<file path="src/rtl/rom_arbiter_pkg.sv">
// Shared types and ROM geometry for the boot-ROM arbiter.
// The response register payload and the address range check live here.
package rom_arbiter_pkg;

    localparam int unsigned NPORTS   = 2;
    localparam int unsigned ROM_BITS = 12;
    localparam int unsigned ROM_AW   = ROM_BITS - 2;

    localparam logic [31:0] ROM_BASE_ADDR = 32'h0001_0000;
    localparam logic [31:0] ROM_END_ADDR  = ROM_BASE_ADDR + 32'(1 << ROM_BITS);

    typedef struct packed {
        logic        err;
        logic [31:0] data;
    } rom_rsp_t;

    // Word-aligned and inside [ROM_BASE_ADDR, ROM_END_ADDR), unsigned compare.
    function automatic logic addr_ok(input logic [31:0] addr);
        return (addr >= ROM_BASE_ADDR) && (addr < ROM_END_ADDR) && (addr[1:0] == 2'b00);
    endfunction

endpackage

</file>
<file path="src/rtl/rom_arbiter_if.sv">
// Per-port request/response handshake bundle between the requesters and the arbiter.
interface rom_arbiter_if;
    import rom_arbiter_pkg::*;

    logic [NPORTS-1:0]        req_valid;
    logic [NPORTS-1:0][31:0]  req_addr;
    logic [NPORTS-1:0]        req_ready;
    logic [NPORTS-1:0]        rsp_valid;
    logic [NPORTS-1:0][31:0]  rsp_data;
    logic [NPORTS-1:0]        rsp_err;
    logic [NPORTS-1:0]        rsp_ready;

    modport master (
        output req_valid, req_addr, rsp_ready,
        input  req_ready, rsp_valid, rsp_data, rsp_err
    );

    modport slave (
        input  req_valid, req_addr, rsp_ready,
        output req_ready, rsp_valid, rsp_data, rsp_err
    );

endinterface

</file>
<file path="src/rtl/rom_arbiter_rr_arb2.sv">
// Two-way round-robin picker; owns the most-recently-granted index.
module rr_arb2 (
    input  logic       clk,
    input  logic       rst,
    input  logic [1:0] eligible,
    output logic [1:0] grant
);

    logic last;

    // On a conflict the port that did not win last time gets the grant.
    always_comb begin
        grant = 2'b00;
        if (!rst) begin
            if (eligible == 2'b11) grant = last ? 2'b01 : 2'b10;
            else                   grant = eligible;
        end
    end

    always_ff @(posedge clk or posedge rst) begin
        if (rst)          last <= 1'b1;
        else if (|grant)  last <= grant[1];
    end

endmodule

</file>
<file path="src/rtl/rom_arbiter.sv">
// Shares the combinational boot ROM between fetch (port 0) and load (port 1),
// one access per cycle, with a single-entry response register per port.
module rom_arbiter
    import rom_arbiter_pkg::*;
(
    input  logic              clk,
    input  logic              rst,
    rom_arbiter_if.slave      bus,
    output logic [ROM_AW-1:0] rom_addr,
    input  logic [31:0]       rom_data
);

    logic [NPORTS-1:0] eligible;
    logic [NPORTS-1:0] grant;
    logic [NPORTS-1:0] valid_q;
    rom_rsp_t          rsp_q [NPORTS];
    logic [31:0]       gnt_addr;
    logic              gnt_ok;
    rom_rsp_t          new_rsp;

    // A slot draining this cycle counts as free, giving 1/cycle per port.
    always_comb begin
        for (int p = 0; p < int'(NPORTS); p++) begin
            eligible[p] = bus.req_valid[p] & (~valid_q[p] | bus.rsp_ready[p]);
        end
    end

    rr_arb2 u_arb (
        .clk      (clk),
        .rst      (rst),
        .eligible (eligible),
        .grant    (grant)
    );

    // Failing accesses leave the ROM unaddressed but still use the cycle.
    always_comb begin
        gnt_addr     = bus.req_addr[grant[1]];
        gnt_ok       = addr_ok(gnt_addr);
        rom_addr     = '0;
        if ((|grant) && gnt_ok) rom_addr = gnt_addr[ROM_BITS-1:2];
        new_rsp.err  = ~gnt_ok;
        new_rsp.data = gnt_ok ? rom_data : 32'h0;
    end

    for (genvar p = 0; p < int'(NPORTS); p++) begin : g_rsp
        always_ff @(posedge clk or posedge rst) begin
            if (rst) begin
                valid_q[p] <= 1'b0;
                rsp_q[p]   <= '0;
            end else if (grant[p]) begin
                valid_q[p] <= 1'b1;
                rsp_q[p]   <= new_rsp;
            end else if (bus.rsp_ready[p]) begin
                valid_q[p] <= 1'b0;
            end
        end
    end

    always_comb begin
        bus.req_ready = grant;
        bus.rsp_valid = valid_q;
        for (int p = 0; p < int'(NPORTS); p++) begin
            bus.rsp_data[p] = rsp_q[p].data;
            bus.rsp_err[p]  = rsp_q[p].err;
        end
    end

endmodule

</file>
<file path="src/flat_wrapper.sv">
// flat-port wrapper written by rule: the top's interface ports become plain ports
module rom_arbiter_flat import rom_arbiter_pkg::*;
  (clk, rst, rom_addr, rom_data, bus_req_valid, bus_req_addr, bus_rsp_ready, bus_req_ready, bus_rsp_valid, bus_rsp_data, bus_rsp_err);
  rom_arbiter_if bus_i ();
  input  logic clk;
  input  logic rst;
  output logic [ROM_AW-1:0] rom_addr;
  input  logic [31:0] rom_data;
  input wire logic [$bits(bus_i.req_valid)-1:0] bus_req_valid;
  input wire logic [$bits(bus_i.req_addr)-1:0] bus_req_addr;
  input wire logic [$bits(bus_i.rsp_ready)-1:0] bus_rsp_ready;
  output wire logic [$bits(bus_i.req_ready)-1:0] bus_req_ready;
  output wire logic [$bits(bus_i.rsp_valid)-1:0] bus_rsp_valid;
  output wire logic [$bits(bus_i.rsp_data)-1:0] bus_rsp_data;
  output wire logic [$bits(bus_i.rsp_err)-1:0] bus_rsp_err;
  assign bus_i.req_valid = bus_req_valid;
  assign bus_i.req_addr = bus_req_addr;
  assign bus_i.rsp_ready = bus_rsp_ready;
  assign bus_req_ready = bus_i.req_ready;
  assign bus_rsp_valid = bus_i.rsp_valid;
  assign bus_rsp_data = bus_i.rsp_data;
  assign bus_rsp_err = bus_i.rsp_err;
  rom_arbiter u_core (.clk(clk), .rst(rst), .bus(bus_i), .rom_addr(rom_addr), .rom_data(rom_data));
endmodule
</file>
<file path="config.mk">
export PLATFORM = asap7
export DESIGN_NAME = rom_arbiter_flat
export DESIGN_NICKNAME = d
export VERILOG_FILES = /design/src/rtl/rom_arbiter_pkg.sv /design/src/rtl/rom_arbiter_if.sv /design/src/rtl/rom_arbiter_rr_arb2.sv /design/src/rtl/rom_arbiter.sv /design/src/flat_wrapper.sv
export SDC_FILE = /design/constraint.sdc
export NUM_CORES = 1
export LEC_CHECK = 0
export ABC_AREA = 1
export ABC_CLOCK_PERIOD_IN_PS = 641
export CORE_UTILIZATION = 55
export CORNER = TC
export DETAILED_ROUTE_END_ITERATION = 10
export DONT_BUFFER_PORTS = 1
export MAX_ROUTING_LAYER = M5
export PLACE_DENSITY = 0.73
export SETUP_SLACK_MARGIN = 20.0
export SYNTH_ARGS = -nofsm -noshare
export SYNTH_HDL_FRONTEND = slang
export SYNTH_SLANG_ARGS = --single-unit
</file>
<file path="constraint.sdc">
# times in ps, capacitances in fF
create_clock -name clk -period 641 [get_ports clk]
set_input_delay 128.2 -clock clk [delete_from_list [all_inputs] [get_ports clk]]
set_output_delay 128.2 -clock clk [all_outputs]
set_load 3 [all_outputs]
</file>
; ---- Word level (Yosys, flattened, before mapping)
; Index checks and enable logic that the tools add are counted.
[op_classes]
n_addsub = 0
mul = 0
eq_ne = 1
n_reduce_logical = 7
div_mod_pow = 0
bitwise = 7
shift = 0
order_cmp = 3
mux = 11
[ops]
columns = cell, n
row1 = 32-bit 2-to-1 mux, 3
row2 = 32-bit by 17-bit greater-or-equal comparator with 1-bit output (second input constant), 1
row3 = 32-bit by 17-bit < comparator with 1-bit output (second input constant), 1
row4 = 10-bit 2-to-1 mux, 1
row5 = 2-bit 2-to-1 mux, 3
row6 = 1-bit 2-to-1 mux, 4
row7 = 2-bit nonzero test, 2
row8 = 1-bit logical AND, 3
row9 = 1-bit NOT, 3
row10 = 1-bit AND, 2
row11 = 2-bit equality test (second input constant), 1
row12 = 2-bit zero test, 1
row13 = 1-bit by 2-bit < comparator with 1-bit output (second input constant), 1
row14 = 1-bit OR, 2
row15 = 2-bit OR reduction, 1
[word_totals]
rom_bits = 0
ram_bits = 0
latchBits = 0
reg_bits = 69
out_inout_bits = 80
elab_cells = 36
mem_count = 0

; ---- Logic depth before layout (Yosys ltp)
; Gate-level depths: netlist of the first run.
[logic_depth]
word_depth = 13
depth_mapped = 9
mapped_depth_nobuf = 8

; ---- Hierarchy
; Synthesis of the first run repeated with hierarchy kept, for this count alone.
[hier_totals]
hier_cells = 418
hier_area_um2 = 60.113
[modules_own_cells]
columns = module, area_each_um2, n_inst, cells_each, seq_area_each_um2
row1 = rom_arbiter, 58.743, 1, 407, 25.777
row2 = rr_arb2, 1.371, 1, 11, 0.379

; ---- Least setup slack after synthesis of the first run
; No wires, ideal clock.
[synth_timing]
path_type = input to output
start = input port bus_req_valid[0]
end = output port rom_addr[0]
setup_slack_ps = 211.2
arrival_ps = 301.6
n_path_buf = 1
stages = 8
path_cell_list = OAI21x1 > NOR2x1 > NOR3x2 > INVx3 > NOR2x2 > AOI21x1 > BUFx6f > NOR2x2
[synth_between]
elab_chain_len = 11
elab_cells_between_ends = 14
[synth_rtl]
columns = element, line_no
row1 = from (decl), flat_wrapper.sv:9  ; input wire logic [$bits(bus_i.req_valid)-1:0] bus_req_valid;
row2 = 1-bit AND *, rom_arbiter.sv:24  ; eligible[p] = bus.req_valid[p] & (~valid_q[p] | bus.rsp_ready[p]);
row3 = 2-bit equality test, rom_arbiter_rr_arb2.sv:15  ; if (eligible == 2'b11) grant = last ? 2'b01 : 2'b10;
row4 = 2-bit 2-to-1 mux *, rom_arbiter_rr_arb2.sv:15
row5 = 2-bit 2-to-1 mux *, rom_arbiter_rr_arb2.sv:14  ; if (!rst) begin
row6 = 32-bit 2-to-1 mux (not written as such) (2 in a row), rom_arbiter.sv:37  ; gnt_addr = bus.req_addr[grant[1]];
row7 = 32-bit by 17-bit greater-or-equal comparator with 1-bit output / 32-bit by 17-bit < comparator with 1-bit output (equally long branches), rom_arbiter_pkg.sv:19  ; return (addr >= ROM_BASE_ADDR) && (addr < ROM_END_ADDR) && (addr[1:0] == 2'b00);
row8 = 1-bit logical AND (2 in a row), rom_arbiter_pkg.sv:19
row9 = 1-bit logical AND, rom_arbiter.sv:40  ; if ((|grant) && gnt_ok) rom_addr = gnt_addr[ROM_BITS-1:2];
row10 = 10-bit 2-to-1 mux *, rom_arbiter.sv:40
row11 = to (decl), flat_wrapper.sv:7  ; output logic [ROM_AW-1:0] rom_addr;
; Mark *: on every way between the ends. The rest lies on a longest branch, timed or not. The select of a mux whose other input is x is not followed.

; ---- Final worst setup path of the first run
[layout_timing]
start = register u_core.valid_q[0] (netlist: u_core.bus.rsp_valid[0])
end = output port rom_addr[6]
[layout_between]
elab_chain_len = 13
elab_cells_between_ends = 16
[layout_rtl]
columns = element, line_no
row1 = from (decl), rom_arbiter.sv:15  ; logic [NPORTS-1:0] valid_q;
row2 = "from (signal, indexed assignment)", rom_arbiter.sv:48  ; valid_q[p] <= 1'b0;
row3 = "from (signal, indexed assignment)", rom_arbiter.sv:51  ; valid_q[p] <= 1'b1;
row4 = "from (signal, indexed assignment)", rom_arbiter.sv:54  ; valid_q[p] <= 1'b0;
row5 = 1-bit NOT *, rom_arbiter.sv:24
row6 = 1-bit OR *, rom_arbiter.sv:24
row7 = 1-bit AND *, rom_arbiter.sv:24
row8 = 2-bit equality test *, rom_arbiter_rr_arb2.sv:15
row9 = 2-bit 2-to-1 mux *, rom_arbiter_rr_arb2.sv:15
row10 = 2-bit 2-to-1 mux *, rom_arbiter_rr_arb2.sv:14
row11 = named net bus_req_ready[1], flat_wrapper.sv:12  ; output wire logic [$bits(bus_i.req_ready)-1:0] bus_req_ready;
row12 = 32-bit 2-to-1 mux (not written as such) (2 in a row), rom_arbiter.sv:37
row13 = 32-bit by 17-bit greater-or-equal comparator with 1-bit output / 32-bit by 17-bit < comparator with 1-bit output (equally long branches), rom_arbiter_pkg.sv:19
row14 = 1-bit logical AND (2 in a row), rom_arbiter_pkg.sv:19
row15 = 1-bit logical AND, rom_arbiter.sv:40
row16 = 10-bit 2-to-1 mux *, rom_arbiter.sv:40
; The timed path passes the listed nets; every way through them passes the cells marked *. The select of a mux whose other input is x is not followed.

==> summary.txt, run 1 <==
Synth
  • Avg Cell Area, Syn: 0.136 um2
  • Synth warnings: 1
  • Seq/Total Area, Yosys: 43.2%
  • Syn Inst Count: 446
  • Post-synth ARST share: 100%
  • Distinct cell type count after synthesis: 19
  • Post-Syn Area: 60.6 um2
  • Post-synthesis register bit count: 69
  • Top_reg_cell synth: DFFASRHQNx1

Clock tree
  • H-tree depth: 3
  • PostCTS Resize Cnt: 0
  • CTS tree: done
  • Worst-Skew Late Latency: 62 ps
  • CTS Hold Buffers Added: 0
  • Clk sinks: 69
  • Worst-path clk slew: 33 ps
  • TritonCTS Buffers: 9
  • Root Buffer: BUFx2
  • Total setup buffers inserted after CTS: 0
  • Clock Path Buffers: 2

Placed design
  • DP Area: 64.0 um2
  • Final HPWL DP: 894 um
  • DP Cell Count: 571
  • Placer's final routability congestion estimate: 0.617
  • PortBufs: 0
  • DP Worst Slack: 128 ps

Detailed routing
  • DR iter-0 viols: 84
  • Antenna Nets Post-Route: 0
  • Total number of vias: 3,765
  • DRC: 0
  • WL final: 1150 um
  • Drt pass-1 iters: 3
  • Routed WL per cell: 1.96 um
  • Vias per inst: 6.41

Critical path
  • CP dominant cell by count: NOR2x2
  • WP buf/inv: 0
  • WS Path Type: register to primary output
  • Slowest cell on the critical path: AOI21x1
  • RR Startpoint: u_core.bus.rsp_valid[1]
  • Worst reg2reg path depth: 7
  • Critical path cell sequence: OAI21x1 > NOR2x1 > NOR3x2 > NOR2x2 > AOI21x1 > NOR2x2
  • Crit path launch type: register
  • R2r setup slk: 269 ps
  • Required time worst endpoint: 513 ps
  • CP Capture Type: primary output
  • Worst path top cell family by delay: simple AND/OR/NAND/NOR gates
  • Top fanout value on the critical path: 17
  • Crit-path max cell delay: 95 ps
  • Reg2reg end: u_core.bus.rsp_err[0]
  • Worst Path Arrival: 401 ps

STA
  • Final Hold Viols: 0
  • Worst slew pin tran: 197 ps
  • TNS Setup: 0 ps
  • Crit share post-route: 82.6%
  • Setup ws final: 111 ps
  • Final worst path period need: 530 ps
  • Max transition margin: 38.3%
  • Min Hold Slack: 52.9 ps
  • Max frequency: 1890 MHz
  • Max Slew Vio Count: 0
  • RSZ-0062 raised after global routing: false
  • Setup-failing EPs final: 0
  • Clock skew: 5.52 ps

Finish
  • Area Overhead vs Synth: 8.21%
  • Final Instance Count excl. Fillers: 587
  • Final #Nets: 608
  • Share of cells above drive strength 1: 10.2%
  • Most frequent cells in the layout: 98 x OAI21x1, 80 x NAND2x1, 71 x INVx1
  • Finished Cell Area: 65.6 um2
  • Fillers: 611
  • N_diodes: 0
  • Commonest non-fill, non-tap cell in the layout: OAI21x1

Power
  • Leakage: 44.3 nW
  • Worst vdd ir: 1310 uV
  • Power Dens Cells: 2850 nW/um2

Floorplanning
  • Die Wd: 12.5 um
  • Die ar.: 156 um2
  • CORE AREA: 107 um2
  • Rows: 38
  • Die Y: 12.5 um
  • Ports: 182
  • Starting density of the core: 56.7%

Global route
  • Global-route wire length before repair: 1830 um
  • Largest net degree at the start of global routing: 76
  • Vias in the first global route: 3,854
  • Congestion Overflow GR: 0
  • Total track usage: 12.2%

Hold path
  • Hold Crit Depth: 1
  • Worst Hold Launch: bus_rsp_ready[1]
  • Hold EP: u_core.bus.rsp_valid[1]
  • Hold Path Class: primary input to register

Run
  • Maxcap violations: 0

Run status
  • Status: finished, final reports clean
synth_stat cells (3+ instances only):
cell / number / area, um2
BUFx6f: 6 / 0.875
NAND3x1: 4 / 0.642
BUFx3: 7 / 0.612
AOI21x1: 15 / 1.75
OAI21x1: 98 / 11.4
NAND2x1: 80 / 7.00
AND2x2: 12 / 1.05
NOR2x2: 12 / 1.75
NOR2x1: 51 / 4.46
OR2x2: 3 / 0.262
BUFx2: 11 / 0.802
DFFASRHQNx1: 69 / 26.2
INVx1: 72 / 3.15
sequential cells by signal (all words and copies together), names as in the netlist:
name,flops
u_core.bus.rsp_err,2
u_core.bus.rsp_data,64
u_core.u_arb.last,1
u_core.bus.rsp_valid,2
power breakdown:
| group | switching [W] | leakage (nW) | internal [W] |
|---|---|---|---|
| Sequential | 0.00000139 | 9.95 | 0.0000742 |
| Clock | 0.0000415 | 1.67 | 0.0000369 |
| Combinational | 0.0000257 | 32.7 | 0.00000707 |
per-stage QoR:
step | power, W | util [%]
floorplan | 0.000111 | -
global placement | 0.000111 | 59.9
detailed placement | 0.000111 | 59.9
CTS | 0.000188 | 61.3
global route | 0.000195 | 61.3
finish | 0.000187 | 61.3
metal layers:
layer  vias up  wire length (um)  global-route usage (%)
M2        1979               384                    19.0
M1        1412                 -                       -
M3         281               510                    17.8
M7           -                 0                       -
M6           0                 0                       -
M4          93               164                    5.10
M5           0                91                    4.39
how the worst max path moves through the flow:
stage                   to                     from  cells after the start  slack, ps
6_report       rom_addr[6]  u_core.bus.rsp_valid[0]                      6        111
5_1_grt        rom_addr[7]  u_core.bus.rsp_valid[1]                      6         87
4_1_cts        rom_addr[6]  u_core.bus.rsp_valid[0]                      6        106
3_5_place_dp   rom_addr[6]         bus_req_valid[0]                      7        128
3_3_place_gp   rom_addr[6]         bus_req_valid[0]                      7        134
2_1_floorplan  rom_addr[0]         bus_req_valid[0]                      8        211
logic make-up (layout without fill, tap and decap cells):
group | count (synthesis) | after routing | synth area share [%]
buf+inv | 98 | 95 | 9.19
compound gates | 114 | 114 | 21.9
flops | 69 | 69 | 43.2
other cells | 1 | 69 | 0.0722
simple gates | 164 | 164 | 25.7
cell type report:
| class | count | area, um2 | share of cell area [%] |
|---|---|---|---|
| Multi-Input combinational cell | 278 | 28.8 | 44.0 |
| Sequential cell | 69 | 26.2 | 39.9 |
| Inverter | 74 | 3.30 | 5.03 |
| Tie cell | 69 | 3.02 | 4.60 |
| Tap cell | 76 | 2.22 | 3.38 |
| Clock buffer | 16 | 1.50 | 2.29 |
| Timing Repair Buffer | 5 | 0.554 | 0.845 |
(Power assumes the default switching activity.)
==> run 2: changes to the inputs <==
Settings changed: ABC_CLOCK_PERIOD_IN_PS 641 to 540.
Clock period 641 ps to 540 ps, I/O delays scaled along.
==> run 2 against run 1 <==
First-iteration DRC count up 13%; combinational power up 19%; critical path depth up 1; sequential share of layout area down 0.19 points; worst setup slack worse by 72 ps; clock power up 28%; via count up 1.5%; cell count up 0.17%; flip-flop and latch count unchanged; largest cell class unchanged; clock skew about the same; die area unchanged; utilization up 0.29 points.
==> summary.txt, run 2 (synthesized netlist as in run 1, its figures left out) <==
Run status
  • Status: finished, final reports clean

Detailed routing
  • WL final: 1160 um
  • DRC: 0
  • Total number of vias: 3,823
  • Drt pass-1 iters: 4
  • Antenna Nets Post-Route: 0
  • Routed WL per cell: 1.96 um
  • Vias per inst: 6.50
  • DR iter-0 viols: 95

STA
  • Final worst path period need: 500 ps
  • Max transition margin: 22.6%
  • Min Hold Slack: 30.8 ps
  • Worst slew pin tran: 248 ps
  • Max frequency: 2000 MHz
  • RSZ-0062 raised after global routing: false
  • TNS Setup: 0 ps
  • Setup-failing EPs final: 0
  • Final Hold Viols: 0
  • Crit share post-route: 92.7%
  • Clock skew: 5.49 ps
  • Max Slew Vio Count: 0

Global route
  • Congestion Overflow GR: 0
  • Vias in the first global route: 3,720
  • Total track usage: 12.0%
  • Global-route wire length before repair: 1790 um
  • Largest net degree at the start of global routing: 76

Critical path
  • WS Path Type: register to primary output
  • CP Capture Type: primary output
  • Crit path launch type: register
  • Critical path cell sequence: OAI21x1 > NOR2x1 > NOR3x2 > INVx3 > BUFx8 > AOI21x1 > NOR2x2
  • Required time worst endpoint: 432 ps
  • Worst Path Arrival: 392 ps
  • Crit-path max cell delay: 77 ps
  • Top fanout value on the critical path: 75
  • Slowest cell on the critical path: DFFASRHQNx1

Finish
  • Area Overhead vs Synth: 8.71%
  • Multi-input gate area in the final layout: 28.8 um2
  • Largest register FFs: 64
  • Final #Nets: 609
  • Most frequent cells in the layout: 98 x OAI21x1, 80 x NAND2x1, 71 x INVx1
  • N_diodes: 0
  • Sequential Area: 26.2 um2
  • Share of cells above drive strength 1: 10.4%
  • Commonest non-fill, non-tap cell in the layout: OAI21x1
  • Fillers: 582

Clock tree
  • Root Buffer: BUFx2
  • TritonCTS Buffers: 9
  • H-tree depth: 3
  • Worst-path clk slew: 34 ps
  • CTS Hold Buffers Added: 0
  • Clk sinks: 69
  • Clock Path Buffers: 2
  • Worst-Skew Late Latency: 64 ps
  • CTS tree: done

Power
  • Worst vdd ir: 1360 uV
  • Power Dens Cells: 3480 nW/um2
  • Leakage: 45.1 nW

Floorplanning
  • Ports: 182
  • CORE AREA: 107 um2
  • Die Y: 12.5 um
  • Starting density of the core: 56.7%
  • Die Wd: 12.5 um
  • Die ar.: 156 um2
  • Rows: 38

Run
  • Maxcap violations: 0

Hold path
  • Hold Path Class: primary input to register

Placed design
  • Final HPWL DP: 882 um
  • Placer's final routability congestion estimate: 0.620
  • PortBufs: 0
run 2: worst max-delay path: cells and delay by family (launching register included):
family | cells | cell delay (ps)
AND/OR/NAND/NOR | 3 | 92
flip-flops | 1 | 77
buffers and inverters | 2 | 74
AO/OA/AOI/OAI | 2 | 60
run 2: path summary, 6_finish.rpt:
kind	cells after the start	slack, ps	end	from
min in group asynchronous	1	80	u_core.bus.rsp_valid[1]	rst
min	1	31	u_core.bus.rsp_valid[1]	bus_rsp_ready[1]
min reg2reg	1	59	u_core.bus.rsp_err[1]	u_core.bus.rsp_err[1]
max reg2reg	7	166	u_core.bus.rsp_err[0]	u_core.bus.rsp_valid[1]
max	7	40	rom_addr[3]	u_core.bus.rsp_valid[0]
max in group asynchronous	2	337	u_core.bus.rsp_data[13]	rst
run 2: stage by stage:
| stage | instance area, um2 | setup slack, ps | power, W | cells | util, % |
|---|---|---|---|---|---|
| 4_1_cts | 65.7 | 23.9 | 0.000230 | 587 | 61.4 |
| 5_1_grt | 65.9 | 24.7 | 0.000237 | 588 | 61.6 |
| 6_report | 65.9 | 39.6 | 0.000229 | 588 | 61.6 |
| 3_5_place_dp | 64.0 | 68.2 | 0.000132 | 571 | 59.9 |
| 2_1_floorplan | 63.6 | 151 | 0.000132 | 514 | - |
| 3_3_place_gp | 64.0 | 73.9 | 0.000132 | 571 | 59.9 |
run 2: per-layer routing:
layer,vias to the layer above,GRT usage [%],wire (um)
M1,1414,-,-
M2,2017,18.9,382
M3,294,17.0,500
M4,98,5.37,169
M5,0,4.74,102
M6,0,-,0
M7,-,-,0
run 2: power by group:
part	internal (W)	switching [W]
combinational	0.00000850	0.0000306
sequential	0.0000880	0.00000165
clock	0.0000477	0.0000525
run 2: cell type report:
type / instances / area share [%]
Tie cell: 69 / 4.58
Inverter: 74 / 5.00
Tap cell: 76 / 3.37
Clock inverter: 2 / 0.221
Clock buffer: 14 / 2.26
Sequential cell: 69 / 39.7
Timing Repair Buffer: 6 / 1.11
Multi-Input combinational cell: 278 / 43.7
run 2: repair_timing:
| action | 4_1_cts | 5_1_grt |
|---|---|---|
| resized for setup | 0 | 1 |
| endpoints found under the hold margin | 0 | 0 |
| endpoints found under the setup margin | 0 | 10 |
| setup buffers | 0 | 1 |
==> run 3: changes to the inputs <==
Settings changed: ABC_AREA 1 to not set.
==> run 3 against run 2 <==
Sequential power down 4.7%; total power is 14% lower; clock power fell by 12%; register-to-register slack improved by 29 ps; synthesized cell count is 26% lower; flip-flop and latch count did not move; cell count down 20%; wire length fell by 4.8%; first-iteration DRC count fell by 14%; worst setup slack gained 12 ps; count of clock-buffer cells in the layout fell by 3.
==> summary.txt, run 3 <==
Clock tree
  • Clock Path Buffers: 2
  • CTS Hold Buffers Added: 0
  • Root Buffer: BUFx2
  • PostCTS Resize Cnt: 0
  • Worst-Skew Late Latency: 63 ps
  • CTS tree: done
  • H-tree depth: 3
  • Total setup buffers inserted after CTS: 0
  • Clk sinks: 69
  • TritonCTS Buffers: 9
  • Worst-path clk slew: 38 ps

Synth
  • Seq/Total Area, Yosys: 53.5%
  • Synth warnings: 1
  • Post-synthesis register bit count: 69
  • Area contributors post-synth: DFFASRHQNx1 54%, AO22x2 8.9%, INVx1 6.5%
  • Post-synth ARST share: 100%
  • Post-Syn Area: 48.9 um2
  • Distinct cell type count after synthesis: 25
  • Avg Cell Area, Syn: 0.147 um2
  • Leading area contributor after synthesis: DFFASRHQNx1
  • Most common cell in the synthesized netlist: INVx1
  • Top_reg_cell synth: DFFASRHQNx1
  • Synth top cells by count: 73 x INVx1, 69 x DFFASRHQNx1, 34 x AO21x1, 32 x AND2x2, 32 x AND3x1
  • Yosys top cell area share: 53.5%
  • Syn Inst Count: 332

Placed design
  • Final HPWL DP: 813 um
  • Placer's final routability congestion estimate: 0.636
  • DP Cell Count: 454
  • DP Worst Slack: 88.0 ps
  • PortBufs: 0

Critical path
  • Worst Path Arrival: 381 ps
  • Required time worst endpoint: 432 ps
  • Top fanout value on the critical path: 15
  • Crit path launch type: register
  • WS Path Type: register to primary output
  • CP Capture Type: primary output

STA
  • Setup ws final: 51.4 ps
  • Max transition margin: 36.5%
  • Final worst path period need: 489 ps
  • Worst slew pin tran: 203 ps
  • TNS Setup: 0 ps
  • Crit share post-route: 90.5%
  • Final Hold Viols: 0
  • Setup-failing EPs final: 0
  • Max Slew Vio Count: 0
  • Clock skew: 7.05 ps
  • Max frequency: 2050 MHz
  • RSZ-0062 raised after global routing: false

Detailed routing
  • DRC: 0
  • Drt pass-1 iters: 4
  • Total number of vias: 3,400
  • DR iter-0 viols: 82
  • Routed WL per cell: 2.34 um
  • Vias per inst: 7.23
  • WL final: 1100 um
  • Antenna Nets Post-Route: 0

Global route
  • Vias in the first global route: 3,287
  • Largest net degree at the start of global routing: 70
  • Total track usage: 13.2%
  • Global-route wire length before repair: 1700 um
  • Congestion Overflow GR: 0

Floorplanning
  • Rows: 34
  • CORE AREA: 86.3 um2
  • Die Wd: 11.4 um
  • Die ar.: 131 um2
  • Die Y: 11.4 um
  • Starting density of the core: 56.7%
  • Ports: 182

Finish
  • Fillers: 460
  • Commonest non-fill, non-tap cell in the layout: INVx1
  • Area Overhead vs Synth: 10.6%
  • Share of cells above drive strength 1: 25.9%
  • Largest register FFs: 64
  • Sequential Area: 26.2 um2
  • Final #Nets: 499
  • Most frequent cells in the layout: 72 x INVx1, 69 x DFFASRHQNx1, 69 x TIEHIx1
  • Final Instance Count excl. Fillers: 470
  • N_diodes: 0
  • Multi-input gate area in the final layout: 17.5 um2

Power
  • Leakage: 36.6 nW
  • Power Dens Cells: 3640 nW/um2
  • Worst vdd ir: 1200 uV
  • Overall Power: 0.000197 W

Run status
  • Status: finished, final reports clean

Run
  • Maxcap violations: 0

Hold path
  • Hold Path Class: primary input to register
## run 3: final cells by class
cell class | count | area share [%]
multi-input cells | 166 | 32.4
inverters | 74 | 6.04
flip-flops and latches | 69 | 48.4
well taps | 68 | 3.67
repair buffers | 8 | 1.29
clock buffers | 11 | 1.86
tie cells | 69 | 5.58
clock inverters | 5 | 0.755
## run 3: cell families (layout without fill, tap and decap cells)
kind of cell,after synthesis,count (layout),synth area share [%]
other,1,69,0.0895
AO/OA/AOI/OAI,85,85,20.5
buffers and inverters,96,98,10.6
flip-flops,69,69,53.5
AND/OR/NAND/NOR,81,81,15.3
## run 3: final timing paths
kind                                              start                 endpoint  slack (ps)  cells past startpoint
worst max-delay path            u_core.bus.rsp_valid[1]              rom_addr[4]          51                      6
worst min-delay path                   bus_rsp_ready[1]  u_core.bus.rsp_valid[1]          31                      1
worst max register to register  u_core.bus.rsp_valid[0]  u_core.bus.rsp_data[16]         195                      8
worst min register to register  u_core.bus.rsp_valid[0]  u_core.bus.rsp_valid[0]          58                      1
max in group asynchronous                           rst        u_core.u_arb.last         373                      2
min in group asynchronous                           rst  u_core.bus.rsp_valid[1]          83                      2
## run 3: where the power goes
| group | internal, W | total, W | switching (W) |
|---|---|---|---|
| logic | 0.00000584 | 0.0000232 | 0.0000174 |
| registers | 0.0000844 | 0.0000854 | 0.000000967 |
| clock network | 0.0000333 | 0.0000882 | 0.0000549 |
| total | 0.000124 | 0.000197 | 0.0000732 |
## run 3: layer usage
metal  wire length (um)  vias to the layer above  GRT usage, %
M7                    0                        -             -
M3                  462                      370          18.6
M6                    0                        0             -
M4                  202                      116          6.19
M2                  342                     1750          21.6
M5                   92                        0          3.89
M1                    -                     1164             -
## run 3: per-stage QoR
stage	utilization, %	hold slack, ps	area (um2)
2_1_floorplan	-	56.0	51.9
3_3_place_gp	61.0	59.1	52.6
3_5_place_dp	61.0	59.5	52.6
4_1_cts	62.7	29.4	54.0
5_1_grt	62.7	25.6	54.0
6_report	62.7	30.5	54.0
## run 3: critical path, stage by stage (launching register included)
cell,delay (ps)
DFFASRHQNx1,82
OAI21x1,22
AO211x2,52
INVx2,15
OR4x2,49
AOI21x1,39
AO32x2,52
